This run uses the ASAP7 PDK with modified .lib files. The gates' delay, capacitance and power values were changed, so the results differ from those of the original ASAP7. The other PDK files (.lef, .gds, wire RC) are unchanged.

## src/rtl/spi_cmd_master.sv

```systemverilog
// spi_cmd_master: serialises write-FIFO command entries as SPI mode-0 frames and pushes read responses
module spi_cmd_master #(
    parameter int unsigned CLK_DIV = 4
) (
    input  logic        HCLK,
    input  logic        HRESETn,
    input  logic [40:0] DATA_from_WriteFIFO,
    output logic        WriteFIFO_rd_en,
    input  logic        WriteFIFO_empty,
    output logic [31:0] DATA_to_ReadFIFO,
    output logic        ReadFIFO_wr_en,
    input  logic        ReadFIFO_full,
    output logic        SCLK,
    output logic        MOSI,
    input  logic        MISO,
    output logic        SS_n,
    output logic        busy
);
    typedef enum logic [2:0] {IDLE, POP, LOAD, SETUP, SHIFT, HOLD, PUSH} state_t;
    localparam logic [7:0] DIV_LAST = 8'(CLK_DIV - 1);
    state_t      state_q, state_d;
    logic [40:0] tx_q, tx_d;
    logic [31:0] rx_q, rx_d;
    logic [5:0]  cnt_q, cnt_d;
    logic [7:0]  div_q, div_d;
    logic        rw_q, rw_d, sclk_q, sclk_d, mosi_q, mosi_d, ss_n_q, ss_n_d, rd_en_q, rd_en_d;
    logic        phase_end;
    assign WriteFIFO_rd_en  = rd_en_q;
    assign DATA_to_ReadFIFO = rx_q;
    assign ReadFIFO_wr_en   = state_q == PUSH && !ReadFIFO_full;
    assign SCLK             = sclk_q;
    assign MOSI             = mosi_q;
    assign SS_n             = ss_n_q;
    assign busy             = state_q != IDLE;
    // next-state: SETUP, each SCLK phase and HOLD all last CLK_DIV cycles; SHIFT starts with a low phase
    always_comb begin
        state_d   = state_q;
        tx_d      = tx_q;
        rx_d      = rx_q;
        cnt_d     = cnt_q;
        div_d     = div_q;
        rw_d      = rw_q;
        sclk_d    = sclk_q;
        phase_end = div_q == DIV_LAST;
        case (state_q)
            IDLE: if (!WriteFIFO_empty) state_d = POP;
            POP: state_d = LOAD;
            LOAD: begin
                tx_d    = DATA_from_WriteFIFO;
                rw_d    = DATA_from_WriteFIFO[40];
                rx_d    = '0;
                cnt_d   = '0;
                div_d   = '0;
                sclk_d  = 1'b0;
                state_d = SETUP;
            end
            SETUP: begin
                div_d = phase_end ? 8'd0 : div_q + 8'd1;
                if (phase_end) state_d = SHIFT;
            end
            SHIFT: begin
                div_d = phase_end ? 8'd0 : div_q + 8'd1;
                if (phase_end) begin
                    sclk_d = !sclk_q;
                    if (!sclk_q) rx_d = {rx_q[30:0], MISO};
                    else begin
                        cnt_d = cnt_q + 6'd1;
                        if (cnt_q < 6'd40) tx_d = {tx_q[39:0], 1'b0};
                        else state_d = HOLD;
                    end
                end
            end
            HOLD: begin
                div_d = phase_end ? 8'd0 : div_q + 8'd1;
                if (phase_end) state_d = rw_q ? IDLE : PUSH;
            end
            PUSH: if (!ReadFIFO_full) state_d = IDLE;
            default: state_d = IDLE;
        endcase
        ss_n_d  = !(state_d inside {SETUP, SHIFT, HOLD});
        mosi_d  = !ss_n_d && tx_d[40];
        rd_en_d = state_d == POP;
    end
    // state and SPI pin registers; reset aborts any frame in flight
    always_ff @(posedge HCLK) begin
        if (!HRESETn) begin
            state_q <= IDLE;
            tx_q    <= '0;
            rx_q    <= '0;
            cnt_q   <= '0;
            div_q   <= '0;
            rw_q    <= 1'b0;
            sclk_q  <= 1'b0;
            mosi_q  <= 1'b0;
            ss_n_q  <= 1'b1;
            rd_en_q <= 1'b0;
        end else begin
            state_q <= state_d;
            tx_q    <= tx_d;
            rx_q    <= rx_d;
            cnt_q   <= cnt_d;
            div_q   <= div_d;
            rw_q    <= rw_d;
            sclk_q  <= sclk_d;
            mosi_q  <= mosi_d;
            ss_n_q  <= ss_n_d;
            rd_en_q <= rd_en_d;
        end
    end
endmodule

```

## config.mk

```make
export PLATFORM = asap7
export DESIGN_NAME = spi_cmd_master
export DESIGN_NICKNAME = d
export VERILOG_FILES = /design/src/rtl/spi_cmd_master.sv
export SDC_FILE = /design/constraint.sdc
export NUM_CORES = 1
export LEC_CHECK = 0
export BUFFER_PORTS_ARGS = -buffer_cell BUFx2_ASAP7_75t_R
export CAP_MARGIN = 20
export CORE_AREA = 1.5 1.5 16.1 16.3
export CORNER = TC
export CTS_BUF_LIST = BUFx4_ASAP7_75t_R
export CTS_CLUSTER_SIZE = 30
export DETAILED_ROUTE_END_ITERATION = 12
export DIE_AREA = 0 0 17.6 17.8
export GPL_TIMING_DRIVEN = 1
export PLACE_DENSITY_LB_ADDON = 0.1
export SKIP_LAST_GASP = 1
export SLEW_MARGIN = 20
export SYNTH_ARGS = -nofsm -noshare
export SYNTH_HDL_FRONTEND = slang
export SYNTH_SLANG_ARGS = --single-unit
export TC_NLDM_LIB_FILES = /design/modified/asap7sc7p5t_AO_RVT_TT_nldm_211120.lib /design/modified/asap7sc7p5t_INVBUF_RVT_TT_nldm_220122.lib /design/modified/asap7sc7p5t_OA_RVT_TT_nldm_211120.lib /design/modified/asap7sc7p5t_SIMPLE_RVT_TT_nldm_211120.lib /design/modified/asap7sc7p5t_SEQ_RVT_TT_nldm_220123.lib
```

## constraint.sdc

```tcl
# times in ps, capacitances in fF
create_clock -name HCLK -period 1400 [get_ports HCLK]
set_input_delay 0 -clock HCLK [delete_from_list [all_inputs] [get_ports HCLK]]
set_output_delay 0 -clock HCLK [all_outputs]
set_load 5 [all_outputs]
```

## asap7_excerpts/config.mk

```make
# Some lines of asap7/config.mk
# A value set with ?= is a default, which the design's own settings replace.
export DONT_USE_CELLS          = *x1p*_ASAP7* *xp*_ASAP7*
export DONT_USE_CELLS          += SDF* ICG*
export PLACE_DENSITY ?= 0.60
export MIN_ROUTING_LAYER       ?= M2
export MIN_CLK_ROUTING_LAYER   ?= M4
export MAX_ROUTING_LAYER       ?= M7
```

## asap7_excerpts/tech.lef

```lef
# Some lines of asap7/lef/asap7_tech_1x_201209.lef
LAYER M1
  TYPE ROUTING ;
  DIRECTION VERTICAL ;
  PITCH 0.036 ;
  WIDTH 0.018 ;
END M1
LAYER M2
  TYPE ROUTING ;
  DIRECTION HORIZONTAL ;
  WIDTH 0.018 ;
  PITCH 0.045 0.036 ;
END M2
LAYER M3
  TYPE ROUTING ;
  DIRECTION VERTICAL ;
  PITCH 0.036 ;
  WIDTH 0.018 ;
END M3
LAYER M4
  TYPE ROUTING ;
  DIRECTION HORIZONTAL ;
  PITCH 0.048 ;
  WIDTH 0.024 ;
END M4
LAYER M5
  TYPE ROUTING ;
  DIRECTION VERTICAL ;
  PITCH 0.048 ;
  WIDTH 0.024 ;
END M5
LAYER M6
  TYPE ROUTING ;
  DIRECTION HORIZONTAL ;
  PITCH 0.064 ;
  WIDTH 0.032 ;
END M6
LAYER M7
  TYPE ROUTING ;
  DIRECTION VERTICAL ;
  PITCH 0.064 ;
  WIDTH 0.032 ;
  TYPE ROUTING ;
  DIRECTION VERTICAL ;
END M7
# Some lines of asap7/lef/asap7sc7p5t_28_R_1x_220121a.lef
SITE asap7sc7p5t
  CLASS CORE ;
  SIZE 0.054 BY 0.270 ;
END asap7sc7p5t
```

## asap7_excerpts/setRC.tcl

```tcl
# Some lines of asap7/setRC.tcl
# kohm/um and fF/um, for estimates until the routed wires are extracted.
set_layer_rc -layer M2 -resistance 4.62311E-02 -capacitance 1.84542E-01
set_layer_rc -layer M3 -resistance 3.63251E-02 -capacitance 1.53955E-01
set_layer_rc -layer M4 -resistance 2.03083E-02 -capacitance 1.89434E-01
set_layer_rc -layer M5 -resistance 1.93005E-02 -capacitance 1.71593E-01
set_layer_rc -layer M6 -resistance 1.18619E-02 -capacitance 1.76146E-01
set_layer_rc -layer M7 -resistance 1.25311E-02 -capacitance 1.47030E-01
set_wire_rc -signal -resistance 3.23151E-02 -capacitance 1.73323E-01
set_wire_rc -clock -resistance 5.13971E-02 -capacitance 1.44549E-01
```

## asap7_excerpts/modified/cells.lib

```liberty
/* Modified .lib (not the original ASAP7 values) */
/* Excerpt of the modified library that the flow read. It holds, for a selection of cell families,
   the type with the most instances after synthesis of run 1. It also covers part of the worst setup
   path after layout of run 1. Delay tables are given for some arcs of that path, cut to the rows
   and columns near its slews and loads. The other tables are samples, cut to their first index
   points. All files have the units and conditions of the first. Other cells, attributes and tables
   are omitted. */
/* /design/modified/asap7sc7p5t_AO_RVT_TT_nldm_211120.lib (modified) */
library (asap7sc7p5t_AO_RVT_TT_nldm_211120) {
  delay_model : table_lookup;
  capacitive_load_unit (1,ff);
  leakage_power_unit : "1pW";
  time_unit : "1ps";
  voltage_unit : "1V";
  input_threshold_pct_fall : 50;
  input_threshold_pct_rise : 50;
  nom_voltage : 0.7;
  output_threshold_pct_fall : 50;
  output_threshold_pct_rise : 50;
  slew_lower_threshold_pct_fall : 10;
  slew_lower_threshold_pct_rise : 10;
  slew_upper_threshold_pct_fall : 90;
  slew_upper_threshold_pct_rise : 90;
  lu_table_template (delay_template_7x7_x1) {
    variable_1 : input_net_transition;
    variable_2 : total_output_net_capacitance;
  }
  power_lut_template (power_template_7x7_x1) {
    variable_1 : input_transition_time;
    variable_2 : total_output_net_capacitance;
  }
  cell (AO22x1_ASAP7_75t_R) {
    area : 0.13122;
    leakage_power () {
      value : 164.512;
    }
    pin (Y) {
      direction : output;
      function : "(A1 * A2) + (B1 * B2)";
      timing () {
        related_pin : "A1";
        timing_sense : positive_unate;
        timing_type : combinational;
        cell_rise (delay_template_7x7_x1) {
          index_1 ("5, 10, 20");
          index_2 ("0.72, 1.44, 2.88");
          values ( \
            "31.6856, 37.0965, 46.5466", \
            "33.4706, 38.8775, 48.3276", \
            "36.9508, 42.3454, 51.7997" \
          );
        }
      }
      internal_power () {
        related_pin : "B2";
        when : "(!A1 * !A2 * B1)";
        rise_power (power_template_7x7_x1) {
          index_1 ("5, 10");
          index_2 ("0.72, 1.44");
          values ( \
            "0.102712, 0.106921", \
            "0.0999108, 0.103691" \
          );
        }
      }
    }
    pin (A1) {
      direction : input;
      capacitance : 0.358355;
      rise_capacitance : 0.358355;
      fall_capacitance : 0.357827;
    }
    pin (A2) {
      direction : input;
      capacitance : 0.392233;
      rise_capacitance : 0.388089;
      fall_capacitance : 0.392233;
    }
    pin (B1) {
      direction : input;
      capacitance : 0.381055;
      rise_capacitance : 0.381055;
      fall_capacitance : 0.375925;
    }
    pin (B2) {
      direction : input;
      capacitance : 0.406504;
      rise_capacitance : 0.406504;
      fall_capacitance : 0.406309;
    }
  }
}
/* /design/modified/asap7sc7p5t_INVBUF_RVT_TT_nldm_220122.lib (modified) */
library (asap7sc7p5t_INVBUF_RVT_TT_nldm_211120) {
  lu_table_template (delay_template_7x7_x1) {
    variable_1 : input_net_transition;
    variable_2 : total_output_net_capacitance;
  }
  cell (BUFx2_ASAP7_75t_R) {
    area : 0.0729;
    leakage_power () {
      value : 120.055;
    }
    pin (Y) {
      direction : output;
      function : "A";
    }
    pin (A) {
      direction : input;
      capacitance : 0.571679;
      rise_capacitance : 0.571679;
      fall_capacitance : 0.571626;
    }
  }
  cell (BUFx3_ASAP7_75t_R) {
    area : 0.08748;
    pin (Y) {
      direction : output;
      function : "A";
      timing () {
        related_pin : "A";
        timing_sense : positive_unate;
        timing_type : combinational;
        cell_rise (delay_template_7x7_x1) {
          index_1 ("40, 80, 160");
          index_2 ("23.04, 46.08");
          values ( \
            "67.806, 104.89", \
            "76.6672, 113.836", \
            "88.588, 125.888" \
          );
        }
      }
    }
    pin (A) {
      direction : input;
      capacitance : 0.673661;
      rise_capacitance : 0.673661;
      fall_capacitance : 0.673636;
    }
  }
  cell (INVx1_ASAP7_75t_R) {
    area : 0.04374;
    leakage_power () {
      value : 50.1356;
    }
    pin (Y) {
      direction : output;
      function : "!A";
    }
    pin (A) {
      direction : input;
      capacitance : 0.595131;
      rise_capacitance : 0.595131;
      fall_capacitance : 0.594861;
    }
  }
  cell (INVx2_ASAP7_75t_R) {
    area : 0.05832;
    pin (Y) {
      direction : output;
      function : "!A";
      timing () {
        related_pin : "A";
        timing_sense : negative_unate;
        timing_type : combinational;
        cell_rise (delay_template_7x7_x1) {
          index_1 ("80, 160");
          index_2 ("1.44, 2.88");
          values ( \
            "33.8421, 46.04", \
            "45.6751, 62.5053" \
          );
        }
      }
    }
    pin (A) {
      direction : input;
      capacitance : 1.1451;
      rise_capacitance : 1.1451;
      fall_capacitance : 1.14395;
    }
  }
}
/* /design/modified/asap7sc7p5t_OA_RVT_TT_nldm_211120.lib (modified) */
library (asap7sc7p5t_OA_RVT_TT_nldm_211120) {
  lu_table_template (delay_template_7x7_x1) {
    variable_1 : input_net_transition;
    variable_2 : total_output_net_capacitance;
  }
  power_lut_template (power_template_7x7_x1) {
    variable_1 : input_transition_time;
    variable_2 : total_output_net_capacitance;
  }
  cell (OA21x2_ASAP7_75t_R) {
    area : 0.10206;
    leakage_power () {
      value : 193.826;
    }
    pin (Y) {
      direction : output;
      function : "(A1 * B) + (A2 * B)";
      timing () {
        related_pin : "A2";
        timing_sense : positive_unate;
        timing_type : combinational;
        cell_rise (delay_template_7x7_x1) {
          index_1 ("80, 160");
          index_2 ("1.44, 2.88, 5.76");
          values ( \
            "69.7907, 76.8342, 88.8358", \
            "87.4168, 94.8522, 107.086" \
          );
        }
      }
      internal_power () {
        related_pin : "B";
        when : "(!A1 * A2)";
        rise_power (power_template_7x7_x1) {
          index_1 ("5, 10, 20");
          index_2 ("1.44, 2.88");
          values ( \
            "0.271179, 0.284283", \
            "0.265397, 0.278107", \
            "0.258864, 0.264748" \
          );
        }
      }
    }
    pin (A1) {
      direction : input;
      capacitance : 0.560231;
      rise_capacitance : 0.552616;
      fall_capacitance : 0.560231;
    }
    pin (A2) {
      direction : input;
      capacitance : 0.59074;
      rise_capacitance : 0.589763;
      fall_capacitance : 0.59074;
    }
    pin (B) {
      direction : input;
      capacitance : 0.578381;
      rise_capacitance : 0.578381;
      fall_capacitance : 0.570762;
    }
  }
}
/* /design/modified/asap7sc7p5t_SIMPLE_RVT_TT_nldm_211120.lib (modified) */
library (asap7sc7p5t_SIMPLE_RVT_TT_nldm_211120) {
  lu_table_template (delay_template_7x7_x1) {
    variable_1 : input_net_transition;
    variable_2 : total_output_net_capacitance;
  }
  cell (AND2x2_ASAP7_75t_R) {
    area : 0.08748;
    leakage_power () {
      value : 148.288;
    }
    pin (Y) {
      direction : output;
      function : "(A * B)";
    }
    pin (A) {
      direction : input;
      capacitance : 0.45916;
      rise_capacitance : 0.45916;
      fall_capacitance : 0.446598;
    }
    pin (B) {
      direction : input;
      capacitance : 0.500006;
      rise_capacitance : 0.499724;
      fall_capacitance : 0.500006;
    }
  }
  cell (AND3x1_ASAP7_75t_R) {
    area : 0.08748;
    pin (Y) {
      direction : output;
      function : "(A * B * C)";
      timing () {
        related_pin : "A";
        timing_sense : positive_unate;
        timing_type : combinational;
        cell_rise (delay_template_7x7_x1) {
          index_1 ("40, 80, 160");
          index_2 ("5.76, 11.52, 23.04");
          values ( \
            "88.2225, 126.155, 201.614", \
            "99.6531, 138.087, 213.605", \
            "115.357, 153.768, 230.064" \
          );
        }
      }
    }
    pin (A) {
      direction : input;
      capacitance : 0.560267;
      rise_capacitance : 0.559647;
      fall_capacitance : 0.560267;
    }
    pin (B) {
      direction : input;
      capacitance : 0.525364;
      rise_capacitance : 0.525364;
      fall_capacitance : 0.514046;
    }
    pin (C) {
      direction : input;
      capacitance : 0.524675;
      rise_capacitance : 0.524675;
      fall_capacitance : 0.512313;
    }
  }
  cell (NAND2x1_ASAP7_75t_R) {
    area : 0.08748;
    leakage_power () {
      value : 135.941;
    }
    pin (Y) {
      direction : output;
      function : "(!A) + (!B)";
      timing () {
        related_pin : "A";
        timing_sense : negative_unate;
        timing_type : combinational;
        cell_rise (delay_template_7x7_x1) {
          index_1 ("5, 10, 20");
          index_2 ("0.72, 1.44, 2.88");
          values ( \
            "12.4525, 16.0096, 22.9474", \
            "14.511, 18.1848, 25.0994", \
            "18.9008, 22.5054, 29.5057" \
          );
        }
      }
    }
    pin (A) {
      direction : input;
      capacitance : 0.92087;
      rise_capacitance : 0.92087;
      fall_capacitance : 0.887193;
    }
    pin (B) {
      direction : input;
      capacitance : 0.921008;
      rise_capacitance : 0.919624;
      fall_capacitance : 0.921008;
    }
  }
  cell (NOR2x1_ASAP7_75t_R) {
    area : 0.08748;
    leakage_power () {
      value : 78.7803;
    }
    pin (Y) {
      direction : output;
      function : "(!A * !B)";
      timing () {
        related_pin : "B";
        timing_sense : negative_unate;
        timing_type : combinational;
        cell_fall (delay_template_7x7_x1) {
          index_1 ("20, 40");
          index_2 ("0.72, 1.44, 2.88");
          values ( \
            "13.3176, 16.9109, 22.6484", \
            "17.4173, 22.3148, 29.8729" \
          );
        }
      }
    }
    pin (A) {
      direction : input;
      capacitance : 0.931265;
      rise_capacitance : 0.896281;
      fall_capacitance : 0.931265;
    }
    pin (B) {
      direction : input;
      capacitance : 0.945977;
      rise_capacitance : 0.945977;
      fall_capacitance : 0.94368;
    }
  }
  cell (OR2x2_ASAP7_75t_R) {
    area : 0.08748;
    pin (Y) {
      direction : output;
      function : "(A) + (B)";
      timing () {
        related_pin : "B";
        timing_sense : positive_unate;
        timing_type : combinational;
        cell_rise (delay_template_7x7_x1) {
          index_1 ("160, 320");
          index_2 ("5.76, 11.52");
          values ( \
            "82.7048, 99.6951", \
            "104.048, 121.346" \
          );
        }
      }
    }
    pin (A) {
      direction : input;
      capacitance : 0.405374;
      rise_capacitance : 0.396366;
      fall_capacitance : 0.405374;
    }
    pin (B) {
      direction : input;
      capacitance : 0.416611;
      rise_capacitance : 0.416611;
      fall_capacitance : 0.415647;
    }
  }
  cell (OR3x1_ASAP7_75t_R) {
    area : 0.08748;
    leakage_power () {
      value : 82.9807;
    }
    pin (Y) {
      direction : output;
      function : "(A) + (B) + (C)";
    }
    pin (A) {
      direction : input;
      capacitance : 0.473207;
      rise_capacitance : 0.473207;
      fall_capacitance : 0.47153;
    }
    pin (B) {
      direction : input;
      capacitance : 0.44245;
      rise_capacitance : 0.433394;
      fall_capacitance : 0.44245;
    }
    pin (C) {
      direction : input;
      capacitance : 0.442678;
      rise_capacitance : 0.432778;
      fall_capacitance : 0.442678;
    }
  }
  cell (XOR2x2_ASAP7_75t_R) {
    area : 0.16038;
    leakage_power () {
      value : 201.008;
    }
    pin (Y) {
      direction : output;
      function : "(A * !B) + (!A * B)";
      timing () {
        related_pin : "A";
        timing_sense : positive_unate;
        timing_type : combinational;
        when : "!B";
        cell_rise (delay_template_7x7_x1) {
          index_1 ("5, 10");
          index_2 ("1.44, 2.88, 5.76");
          values ( \
            "26.6529, 31.1731, 38.92", \
            "28.0487, 32.5658, 40.3126" \
          );
        }
      }
    }
    pin (A) {
      direction : input;
      capacitance : 0.699836;
      rise_capacitance : 0.637752;
      fall_capacitance : 0.699836;
    }
    pin (B) {
      direction : input;
      capacitance : 0.738744;
      rise_capacitance : 0.738744;
      fall_capacitance : 0.732896;
    }
  }
}
/* /design/modified/asap7sc7p5t_SEQ_RVT_TT_nldm_220123.lib (modified) */
library (asap7sc7p5t_SEQ_RVT_TT_nldm_220123) {
  lu_table_template (delay_template_7x7) {
    variable_1 : input_net_transition;
    variable_2 : total_output_net_capacitance;
  }
  power_lut_template (passive_power_template_7x1) {
    variable_1 : input_transition_time;
  }
  cell (DFFHQNx1_ASAP7_75t_R) {
    area : 0.2916;
    leakage_power () {
      value : 307.848;
    }
    pin (QN) {
      direction : output;
      function : "IQN";
      timing () {
        related_pin : "CLK";
        timing_sense : non_unate;
        timing_type : rising_edge;
        cell_fall (delay_template_7x7) {
          index_1 ("20, 40");
          index_2 ("5.76, 11.52, 23.04");
          values ( \
            "105.41, 133.885, 186.55", \
            "113.179, 141.675, 194.326" \
          );
        }
      }
    }
    pin (CLK) {
      direction : input;
      capacitance : 0.408273;
      rise_capacitance : 0.408042;
      fall_capacitance : 0.408273;
      internal_power () {
        when : "(!D * !QN)";
        fall_power (passive_power_template_7x1) {
          index_1 ("5, 10, 20");
          values ( \
            "0.889447, 0.884128, 0.874984" \
          );
        }
      }
    }
    pin (D) {
      direction : input;
      capacitance : 0.480587;
      rise_capacitance : 0.480587;
      fall_capacitance : 0.477907;
    }
    ff (IQN,IQNN) {
      clocked_on : "CLK";
      next_state : "!D";
    }
  }
}
```

# results with the modified .lib
* The excerpt's cells in the synthesized netlist of run 1
** Cells by type
- INVx1 :: number 97, total area 4.243 um^2
- DFFHQNx1 :: number 95, total area 27.702 um^2
- OA21x2 :: number 48, total area 4.899 um^2
- NOR2x1 :: number 48, total area 4.199 um^2
- AO22x1 :: number 40, total area 5.249 um^2
- BUFx2 :: number 29, total area 2.114 um^2
- AND2x2 :: number 28, total area 2.449 um^2
- AND3x1 :: number 14, total area 1.225 um^2
- OR3x1 :: number 14, total area 1.225 um^2
- NAND2x1 :: number 7, total area 0.612 um^2
- OR2x2 :: number 5, total area 0.437 um^2
- XOR2x2 :: number 4, total area 0.642 um^2
- BUFx3 :: number 1, total area 0.087 um^2
- INVx2 :: number 1, total area 0.058 um^2
- other types (22) :: number 103, total area 13.764 um^2
- all cells :: number 534, total area 68.905 um^2

* Cell delays on the worst setup path of the routed design of run 1
With extracted wires. A load is pins plus wire; the timer also models wire resistance, so a delay can differ from the table's value at that load.
** Launch
- Path kind :: flip-flop to flip-flop
- Clock arrival at the launching flip-flop :: 79.9 ps
** Arc by arc
- DFFHQNx1 :: pins CLK to QN, edge in and out rise to fall, wire delay to the input 0.0 ps, input transition 29.7 ps, fanout 11, load capacitance 8.04 fF, cell delay 120.0 ps, arrival at the output 199.8 ps
- INVx2 :: pins A to Y, edge in and out fall to rise, wire delay to the input 1.1 ps, input transition 97.7 ps, fanout 4, load capacitance 2.38 fF, cell delay 45.1 ps, arrival at the output 246.0 ps
- AND3x1 :: pins A to Y, edge in and out rise to rise, wire delay to the input 0.1 ps, input transition 53.6 ps, fanout 10, load capacitance 6.89 fF, cell delay 99.0 ps, arrival at the output 345.1 ps
- AND4x2 :: pins C to Y, edge in and out rise to rise, wire delay to the input 0.5 ps, input transition 114.6 ps, fanout 42, load capacitance 24.22 fF, cell delay 169.7 ps, arrival at the output 515.2 ps
- OR2x2 :: pins B to Y, edge in and out rise to rise, wire delay to the input 6.6 ps, input transition 203.1 ps, fanout 9, load capacitance 9.33 fF, cell delay 98.7 ps, arrival at the output 620.6 ps
- BUFx3 :: pins A to Y, edge in and out rise to rise, wire delay to the input 0.6 ps, input transition 71.7 ps, fanout 32, load capacitance 35.21 fF, cell delay 88.1 ps, arrival at the output 709.4 ps
- OA21x2 :: pins A2 to Y, edge in and out rise to rise, wire delay to the input 13.5 ps, input transition 147.8 ps, fanout 2, load capacitance 2.02 fF, cell delay 87.6 ps, arrival at the output 810.5 ps
- NOR2x1 :: pins B to Y, edge in and out rise to fall, wire delay to the input 0.2 ps, input transition 33.7 ps, fanout 1, load capacitance 0.56 fF, cell delay 15.1 ps, arrival at the output 825.7 ps
** At the end point
- Arrival :: 825.8 ps
- Required time :: 1476.0 ps
- Path slack :: 650.2 ps

# results with the modified .lib
==> results.cfg, run 1 <==
[run_status]
status = finished, final reports clean

[placement]
dp_hpwl_um = 867
gp_congestion = 0.498
dp.cells = 689
io_buffers = 83

[route]
antenna_left = 0
wirelength_um = 1300
via_per_inst = 6.15
first_iter_violations = 72
avgRoutedWirePerCell_um = 1.72
vias = 4636
dr.pass1.iters = 4
drc = 0

[setup_path]
rrSetupSlack_ps = 650
path_max_fanout = 42
critPathLaunchType = flop
arrival_ps = 826
critPathKind = reg2reg
cp.required_ps = 1476
r2r-start = state_q[2]$_SDFF_PN0_
critPathLaunch = state_q[2]$_SDFF_PN0_
critical_path.endpoint_type = flop

[clock_tree]
root_buffer = BUFx4
cts_buffers = 9
clk_latency_ps = 80
clk_path_buf_depth = 2
post_cts_resized = 0
hold_buffers = 50
clock-sinks = 95
cts_tree = done
htreeDepth = 3
cts_setup_buffers = 0
clk_pin_slew_ps = 30

[synth]
syn_inst = 534
synthSimpleGateAreaFrac_pct = 20.1
yosysSeqAreaShare_pct = 40.2
synth-compound-area-share_pct = 25.9
ys.flop_type = DFFHQNx1
yosysUniqueCellTypes = 36
synth_area_um2 = 68.9
synth_comb_area_leader = compound AO/OA/AOI/OAI gates
ys_seq_elements = 95
avgSynthCellArea_um2 = 0.129
synthArstFlopShare_pct = 0
yosys.area_share.xor_xnor_pct = 1.16
synth_nets = 580
yosys.area_share.adder_pct = 0
yosysWarnings = 1

[timing]
finalCritPeriodShare_pct = 53.6
finalClockSkew_ps = 4.54
final.setup.tns_ps = 0
hold_violations = 0
min_period_ps = 750
rsz0062_at_grt = no
tightestPinTransition_ps = 203
slew_viol_final = 0
fmax_ghz = 1.33
setup_viol = 0
max-slew-margin-rel_pct = 36.5

[min_path]
hp-class = in2reg
hp-start = DATA_from_WriteFIFO[40]

[job]
max-cap-violations = 0

[floorplanning]
start_util_pct = 32.4
dieHeight_um = 17.8
rows = 54
die_area_um2 = 313
ios = 84
die_w_um = 17.6
core_region_area_um2 = 213

[finish]
n_antenna_cell = 0
drive_gt1_share_pct = 40.2
mostFrequentLayoutCell = BUFx2
nNetsFinal = 688
final_cells = 754
area_delta_synth_final_pct = 14.8
mostFrequentLayoutCells = 132 x BUFx2, 98 x INVx1, 95 x DFFHQNx1

[global_route]
overflow = 0
grt_pass1_vias = 4537
grt_max_degree = 53
grt.total_usage_pct = 5.11
grt_pass1_wl_um = 2110

[pwr]
ir_drop_uv = 709
p_per_area_nw_per_um2 = 2990
p_leak_nw = 82.0
logic make-up after synthesis:
family | after synthesis
compound gates | 149
buf+inv | 139
flops | 95
xor+xnor | 5
simple gates | 146
layout make-up:
type	instances	area [µm²]
repair buffers	138	10.1
inverters	98	4.30
multi-input cells	300	32.5
flip-flops and latches	95	27.7
clock inverters	5	0.306
clock buffers	10	1.02
fillers	1068	133
well taps	108	3.15
through the flow:
step | setup slack [ps] | utilization, % | hold WS (ps) | instance area [µm²] | power, W
after CTS | 651 | 37.2 | 1.41 | 79.1 | 0.000239
after floorplan | 925 | - | 14.7 | 68.9 | 0.000205
after global placement | 663 | 34.9 | 39.8 | 74.1 | 0.000203
after global routing | 618 | 37.2 | 1.93 | 79.1 | 0.000244
final | 650 | 37.2 | 6.09 | 79.1 | 0.000237
after detailed placement | 656 | 34.9 | 41.0 | 74.1 | 0.000203
critical path, stage by stage (launching register included):
cell and delay, ps:
DFFHQNx1 120, INVx2 45, AND3x1 99, AND4x2 170
OR2x2 99, BUFx3 88, OA21x2 88, NOR2x1 15
synth_stat cells (2+ instances only):
cell type | count | area [µm²]
BUFx4 | 2 | 0.204
AO22x1 | 40 | 5.25
AND2x2 | 28 | 2.45
OA21x2 | 48 | 4.90
NAND2x1 | 7 | 0.612
DFFHQNx1 | 95 | 27.7
OAI22x1 | 32 | 4.67
OR4x2 | 2 | 0.233
AND4x2 | 3 | 0.350
BUFx12f | 6 | 1.57
NOR2x1 | 48 | 4.20
AND3x1 | 14 | 1.22
AND4x1 | 7 | 0.714
INVx1 | 97 | 4.24
OR3x1 | 14 | 1.22
OR2x2 | 5 | 0.437
BUFx6f | 3 | 0.437
BUFx2 | 29 | 2.11
AO32x1 | 4 | 0.467
OR4x1 | 3 | 0.306
XOR2x2 | 4 | 0.642
OA211x2 | 3 | 0.350
AOI21x1 | 4 | 0.467
AO21x1 | 13 | 1.14
AND2x4 | 10 | 1.46
OAI21x1 | 3 | 0.350
final timing paths:
path | end | depth (start not counted)
hold reg to reg | tx_q[0]$_SDFFE_PN0P_ | 2
setup / recovery | tx_q[40]$_SDFF_PN0_ | 7
setup reg to reg | tx_q[40]$_SDFF_PN0_ | 7
hold / removal | tx_q[40]$_SDFF_PN0_ | 5
per-layer routing:
metal  GRT usage (%)  wire length [µm]  part of all wire, %
M6                 0                 0                    0
M7                 0                 0                    0
M5              1.74                45                  3.5
M4              2.04                88                  6.8
M3              9.77               603                   46
M2              11.5               562                   43
flip-flops by register name, summed over array words and instances (netlist names):
register          cells
DATA_to_ReadFIFO     32
MOSI                  1
SCLK                  1
SS_n                  1
WriteFIFO_rd_en       1
cnt_q                 6
div_q                 8
rw_q                  1
state_q               3
tx_q                 41
power breakdown:
| part | switching, W | internal (W) | total [W] |
|---|---|---|---|
| registers | 0.00000567 | 0.000141 | 0.000146 |
| logic | 0.0000262 | 0.0000267 | 0.0000529 |
| clock network | 0.0000236 | 0.0000140 | 0.0000376 |
| total | 0.0000555 | 0.000181 | 0.000237 |
Note: power is estimated with default switching activity, not from simulation.
==> inputs of run 2 (changes only) <==
Clock period 1400 ps to 750 ps, I/O delays scaled along.
# results with the modified .lib
==> run 2 against run 1 <==
The run now ends with negative hold slack unresolved. Global-route usage about the same. Sequential cell count is the same. Via count is 1.3% higher. Worst hold slack got worse by 6.4 ps. Utilization rose by 0.34 points. Combinational power is 95% higher. Worst setup slack worse by 490 ps. Clock-buffer cell count down 1.
==> results.cfg, run 2 (synthesized netlist as in run 1, its figures left out) <==
[route]
wl_m4_um = 86
avgRoutedWirePerCell_um = 1.73
first_iter_violations = 101
dr.max_layer_used = M5
wirelength_um = 1320
drc = 0
antenna_left = 0
m2_length_um = 574
dr.pass1.iters = 4
m3_length_um = 607
vias = 4694
via_per_inst = 6.18

[global_route]
overflow = 0
grt_pass1_vias = 4725
grt_max_degree = 49
grt_pass1_wl_um = 2140
grt.total_usage_pct = 5.15

[floorplanning]
core_region_area_um2 = 213
die_area_um2 = 313
ios = 84
start_util_pct = 32.4
rows = 54
die_w_um = 17.6
dieHeight_um = 17.8

[run_status]
violations = negative hold slack
status = complete, but fails checks

[finish]
area_delta_synth_final_pct = 15.8
largest_register = tx_q
mostFrequentLayoutCell = BUFx2
mostFrequentLayoutCells = 133 x BUFx2, 97 x INVx1, 95 x DFFHQNx1
nNetsFinal = 693
n_antenna_cell = 0
final_cell_area_um2 = 79.8
largest_reg_flops = 41
num-fill-cells = 1086
area.sequential_um2 = 27.7
drive_gt1_share_pct = 41.0
multi_input_area_um2 = 32.5

[timing]
finalWorstSetupSlack_ps = 163
finalClockSkew_ps = 5.69
hold_slack_ps = -0.278
min_period_ps = 587
setup_viol = 0
slew_viol_final = 0
hold_violations = 1
rsz0062_at_grt = no
final.setup.tns_ps = 0
max-slew-margin-rel_pct = 45.9
fmax_ghz = 1.70
tightestPinTransition_ps = 173
finalCritPeriodShare_pct = 78.2

[clock_tree]
cts_tree = done
clock-sinks = 95
cts_buffers = 9
clk_pin_slew_ps = 34
cts_setup_buffers = 0
clk_path_buf_depth = 2
post_cts_resized = 0
root_buffer = BUFx4
htreeDepth = 3
clk_latency_ps = 84

[pwr]
power_frac_comb_pct = 22.7
ir_drop_uv = 1100
p_leak_nw = 83.1
p_per_area_nw_per_um2 = 5670
pwr-share-seq_pct = 59.9
p_int_w = 0.000341
clock_power_share_pct = 17.5
p_sw_share_pct = 24.7
power_switching_w = 0.000112

[placement]
gp_congestion = 0.510
place_area_um2 = 74.5
post-place-ws_ps = 178
io_buffers = 83
dp_hpwl_um = 882

[min_path]
min_to = WriteFIFO_rd_en$_SDFF_PN0_
hp-start = HRESETn
hp-class = in2reg
hold_depth = 2

[setup_path]
critPathLaunchType = flop
rrSetupSlack_ps = 163
cp.required_ps = 829
path_max_fanout = 23
r2r_cells = 7
arrival_ps = 666
critical_path.endpoint_type = flop
critPathKind = reg2reg
rr_endpoint = DATA_to_ReadFIFO[2]$_SDFFE_PN0P_
r2r-start = div_q[2]$_SDFFE_PN0P_

[job]
max-cap-violations = 0
[run 2: worst max-delay path by stage]
stage	startpoint	end	slack, ps
floorplan	div_q[2]$_SDFFE_PN0P_	DATA_to_ReadFIFO[22]$_SDFFE_PN0P_	275
global placement	div_q[2]$_SDFFE_PN0P_	DATA_to_ReadFIFO[22]$_SDFFE_PN0P_	183
detailed placement	div_q[2]$_SDFFE_PN0P_	DATA_to_ReadFIFO[6]$_SDFFE_PN0P_	178
CTS	div_q[2]$_SDFFE_PN0P_	DATA_to_ReadFIFO[1]$_SDFFE_PN0P_	175
global route	div_q[2]$_SDFFE_PN0P_	DATA_to_ReadFIFO[2]$_SDFFE_PN0P_	156
finish	div_q[2]$_SDFFE_PN0P_	DATA_to_ReadFIFO[2]$_SDFFE_PN0P_	163
[run 2: area by class of cell]
| cell class | instances | area share (%) |
|---|---|---|
| Clock buffer | 9 | 1.15 |
| Clock inverter | 7 | 0.804 |
| Inverter | 98 | 5.39 |
| Multi-Input combinational cell | 300 | 40.7 |
| Sequential cell | 95 | 34.7 |
| Tap cell | 108 | 3.95 |
| Timing Repair Buffer | 143 | 13.3 |
[run 2: per-stage QoR]
step	hold slack, ps	total power [W]	std cells	utilization (%)
6_report	-0.278	0.000453	760	37.6
5_1_grt	0.217	0.000466	760	37.6
4_1_cts	0.0166	0.000456	758	37.5
3_5_place_dp	40.0	0.000381	693	35.1
3_3_place_gp	40.1	0.000381	693	35.1
2_1_floorplan	14.7	0.000382	534	-
[run 2: metal layers]
metal | track usage (%) | vias up
M1 | - | 1991
M2 | 11.7 | 2487
M3 | 9.95 | 162
M4 | 1.63 | 54
M5 | 1.96 | 0
M6 | 0 | 0
M7 | 0 | -
[run 2: worst max-delay path, cell delays in order (launching register included)]
cell and delay (ps):
DFFHQNx1 107, AND4x2 85, AND3x2 66, AO21x2 52, OA21x2 99, BUFx6f 65, OAI22x1 39, AND2x2 54
[run 2: power by group through the flow]
stage	sequential (W)	combinational (W)	clock, W
after floorplan	0.000281	0.000101	0
after global placement	0.000282	0.0000988	0
after detailed placement	0.000282	0.0000992	0
after CTS	0.000271	0.000104	0.0000817
after global routing	0.000272	0.000109	0.0000856
final	0.000271	0.000103	0.0000791
[run 2: what timing repair did]
item                                    4_1_cts  5_1_grt
endpoints found under the setup margin        0        0
hold buffers                                 49        2
hold endpoints to repair                     46        2
==> inputs of run 3 (changes only) <==
Settings changed: ABC_AREA from default to 1, CORE_AREA 1.5 1.5 16.1 16.3 to 1.5 1.5 16.8 17, DIE_AREA 0 0 17.6 17.8 to 0 0 18.3 18.5.
Clock period 750 ps to 515 ps, I/O delays scaled along.
# results with the modified .lib
==> run 3 against run 2 <==
The run now ends clean. Critical path depth up 2. Routed wire length up 19%. Maximum frequency up 18%. Total power up 40%. Utilization up 3.4 points. Worst setup slack worse by 150 ps. Critical endpoint is now tx_q[0]$_SDFFE_PN0P_.
==> results.cfg, run 3 <==
[run_status]
status = finished, final reports clean

[finish]
num-fill-cells = 1223
area_delta_synth_final_pct = 24.8
drive_gt1_share_pct = 33.5
largest_register = tx_q
nNetsFinal = 840
mostFrequentLayoutCell = BUFx2
largest_reg_flops = 41
fin_util_pct = 41.0
mostFrequentLayoutCells = 218 x BUFx2, 109 x NAND2x1, 98 x INVx1
n_antenna_cell = 0

[timing]
tightestPinTransition_ps = 172
finalClockSkew_ps = 5.58
rsz0062_at_grt = no
finalCritPeriodShare_pct = 96.5
fmax_ghz = 2.01
hold_violations = 0
min_period_ps = 497
max-slew-margin-rel_pct = 46.2
final.setup.tns_ps = 0
slew_viol_final = 0
setup_viol = 0

[floorplanning]
die_area_um2 = 339
rows = 56
die_w_um = 18.3
ios = 84
core_region_area_um2 = 231
dieHeight_um = 18.5
start_util_pct = 32.8

[pwr]
p_leak_nw = 101
p_per_area_nw_per_um2 = 6700
ir_drop_uv = 1600

[setup_path]
path_buf_inv = 5
arrival_ps = 580
cp.required_ps = 598
critPathKind = reg2reg
critPathMaxStageDelay_ps = 115
crit_family = buffers and inverters
path_max_fanout = 46
critical_path.endpoint_type = flop
cpMostUsedCell = NOR2x1
crit_path_top_delay_cell = DFFHQNx1
path_cells = INVx2, NOR2x1, BUFx6f, NOR2x1, BUFx6f, AOI22x1, BUFx2, NOR2x1, BUFx2
critPathLaunchType = flop

[placement]
dp_hpwl_um = 1060
io_buffers = 83
gp_congestion = 0.511

[synth]
synthArstFlopShare_pct = 0
ys.flop_type = DFFHQNx1
synth.area.top_cells = DFFHQNx1 37%, AOI21x1 13%, NAND2x1 13%
synth_commonest_cells = 109 x NAND2x1, 99 x INVx1, 95 x DFFHQNx1, 84 x AOI21x1
synth_nets = 639
synth_top_area_share_pct = 36.5
yosysSeqAreaShare_pct = 36.5
yosysMostFrequentCell = NAND2x1
syn_inst = 593
synth_top_area_cell = DFFHQNx1
yosysWarnings = 1
ys_seq_elements = 95
yosysUniqueCellTypes = 29
synth_area_um2 = 75.9
avgSynthCellArea_um2 = 0.128

[global_route]
grt_pass1_vias = 5434
grt_max_degree = 47
grt_pass1_wl_um = 2590
overflow = 0
grt.total_usage_pct = 5.80

[route]
antenna_left = 0
dr.pass1.iters = 3
drc = 0
wirelength_um = 1570
via_per_inst = 6.05
first_iter_violations = 73
avgRoutedWirePerCell_um = 1.72
vias = 5507

[clock_tree]
cts_setup_buffers = 0
clock-sinks = 95
clk_latency_ps = 82
clk_path_buf_depth = 2
clk_pin_slew_ps = 35
htreeDepth = 3
cts_buffers = 9
cts_tree = done
root_buffer = BUFx4

[min_path]
hp-class = in2reg

[job]
max-cap-violations = 0
[run 3: cell count changes in the layout (fill, tap and decap cells not counted), sizes merged, moves of 10 or more]
cell   change
AND2      -34
AND3      -11
AO22      -40
AOI21     +80
AOI22     +39
BUF       +86
NAND2    +105
NAND3     +39
NOR3      +10
OA21      -46
OAI22     -32
OR3       -11
[run 3: through the flow]
| step | power (W) | area, µm² | setup WS, ps | hold WS [ps] | cells |
|---|---|---|---|---|---|
| finish | 0.000634 | 94.7 | 17.8 | 6.82 | 911 |
| floorplan | 0.000501 | 75.9 | 121 | 9.91 | 593 |
| CTS | 0.000639 | 94.7 | 14.6 | 3.32 | 911 |
| global route | 0.000653 | 94.7 | 4.70 | 1.76 | 911 |
| detailed placement | 0.000517 | 83.4 | 56.5 | 37.8 | 760 |
| global placement | 0.000517 | 83.4 | 59.6 | 37.1 | 760 |
[run 3: area by class of cell]
cell class / instances / area (µm²) / area share (%)
sequential: 95 / 27.7 / 29.3
inverter: 104 / 4.68 / 4.94
tap: 112 / 3.27 / 3.45
timing repair buffer: 228 / 17.2 / 18.1
multi-input combinational: 356 / 40.4 / 42.7
clock buffer: 10 / 1.02 / 1.08
clock inverter: 6 / 0.423 / 0.446
[run 3: path summary, 6_finish.rpt]
kind,startpoint,end,slack (ps),cells after the start
min reg2reg,cnt_q[0]$_SDFFE_PN0P_,cnt_q[0]$_SDFFE_PN0P_,98,2
min,MISO,DATA_to_ReadFIFO[0]$_SDFFE_PN0P_,7,6
max reg2reg,state_q[0]$_SDFF_PN0_,tx_q[0]$_SDFFE_PN0P_,18,9
max,state_q[0]$_SDFF_PN0_,tx_q[0]$_SDFFE_PN0P_,18,9
[run 3: power by group]
group	leakage (nW)	switching [W]	internal (W)	total, W
Clock	1.48	0.0000714	0.0000394	0.000111
Sequential	28.1	0.00000643	0.000370	0.000376
Combinational	71.7	0.0000890	0.0000583	0.000147
[run 3: timing repair]
action | in CTS | in global routing
gates resized for setup | 0 | 1
setup endpoints to repair | 0 | 1
hold endpoints to repair | 55 | 0
hold buffers | 135 | 0
[run 3: cell families (layout without fill, tap and decap cells)]
group | after synthesis | count (layout) | synth area share [%]
AO/OA/AOI/OAI | 137 | 137 | 22.4
flip-flops | 95 | 95 | 36.5
XOR/XNOR | 3 | 3 | 0.634
buffers and inverters | 142 | 348 | 10.2
AND/OR/NAND/NOR | 216 | 216 | 30.2
[run 3: worst min-delay path: stages]
cell and delay (ps):
BUFx2 18, BUFx2 21, BUFx2 22, NAND3x1 15, BUFx2 24, AOI21x1 13
[run 3: layer usage]
metal	vias up	wire (µm)	part of all wire [%]	track usage (%)
M7	-	0	0	0
M6	0	0	0	0
M5	0	62	4.0	1.82
M4	71	72	4.6	1.48
M3	189	762	49	11.6
M2	2966	671	43	13.3
M1	2281	-	-	-
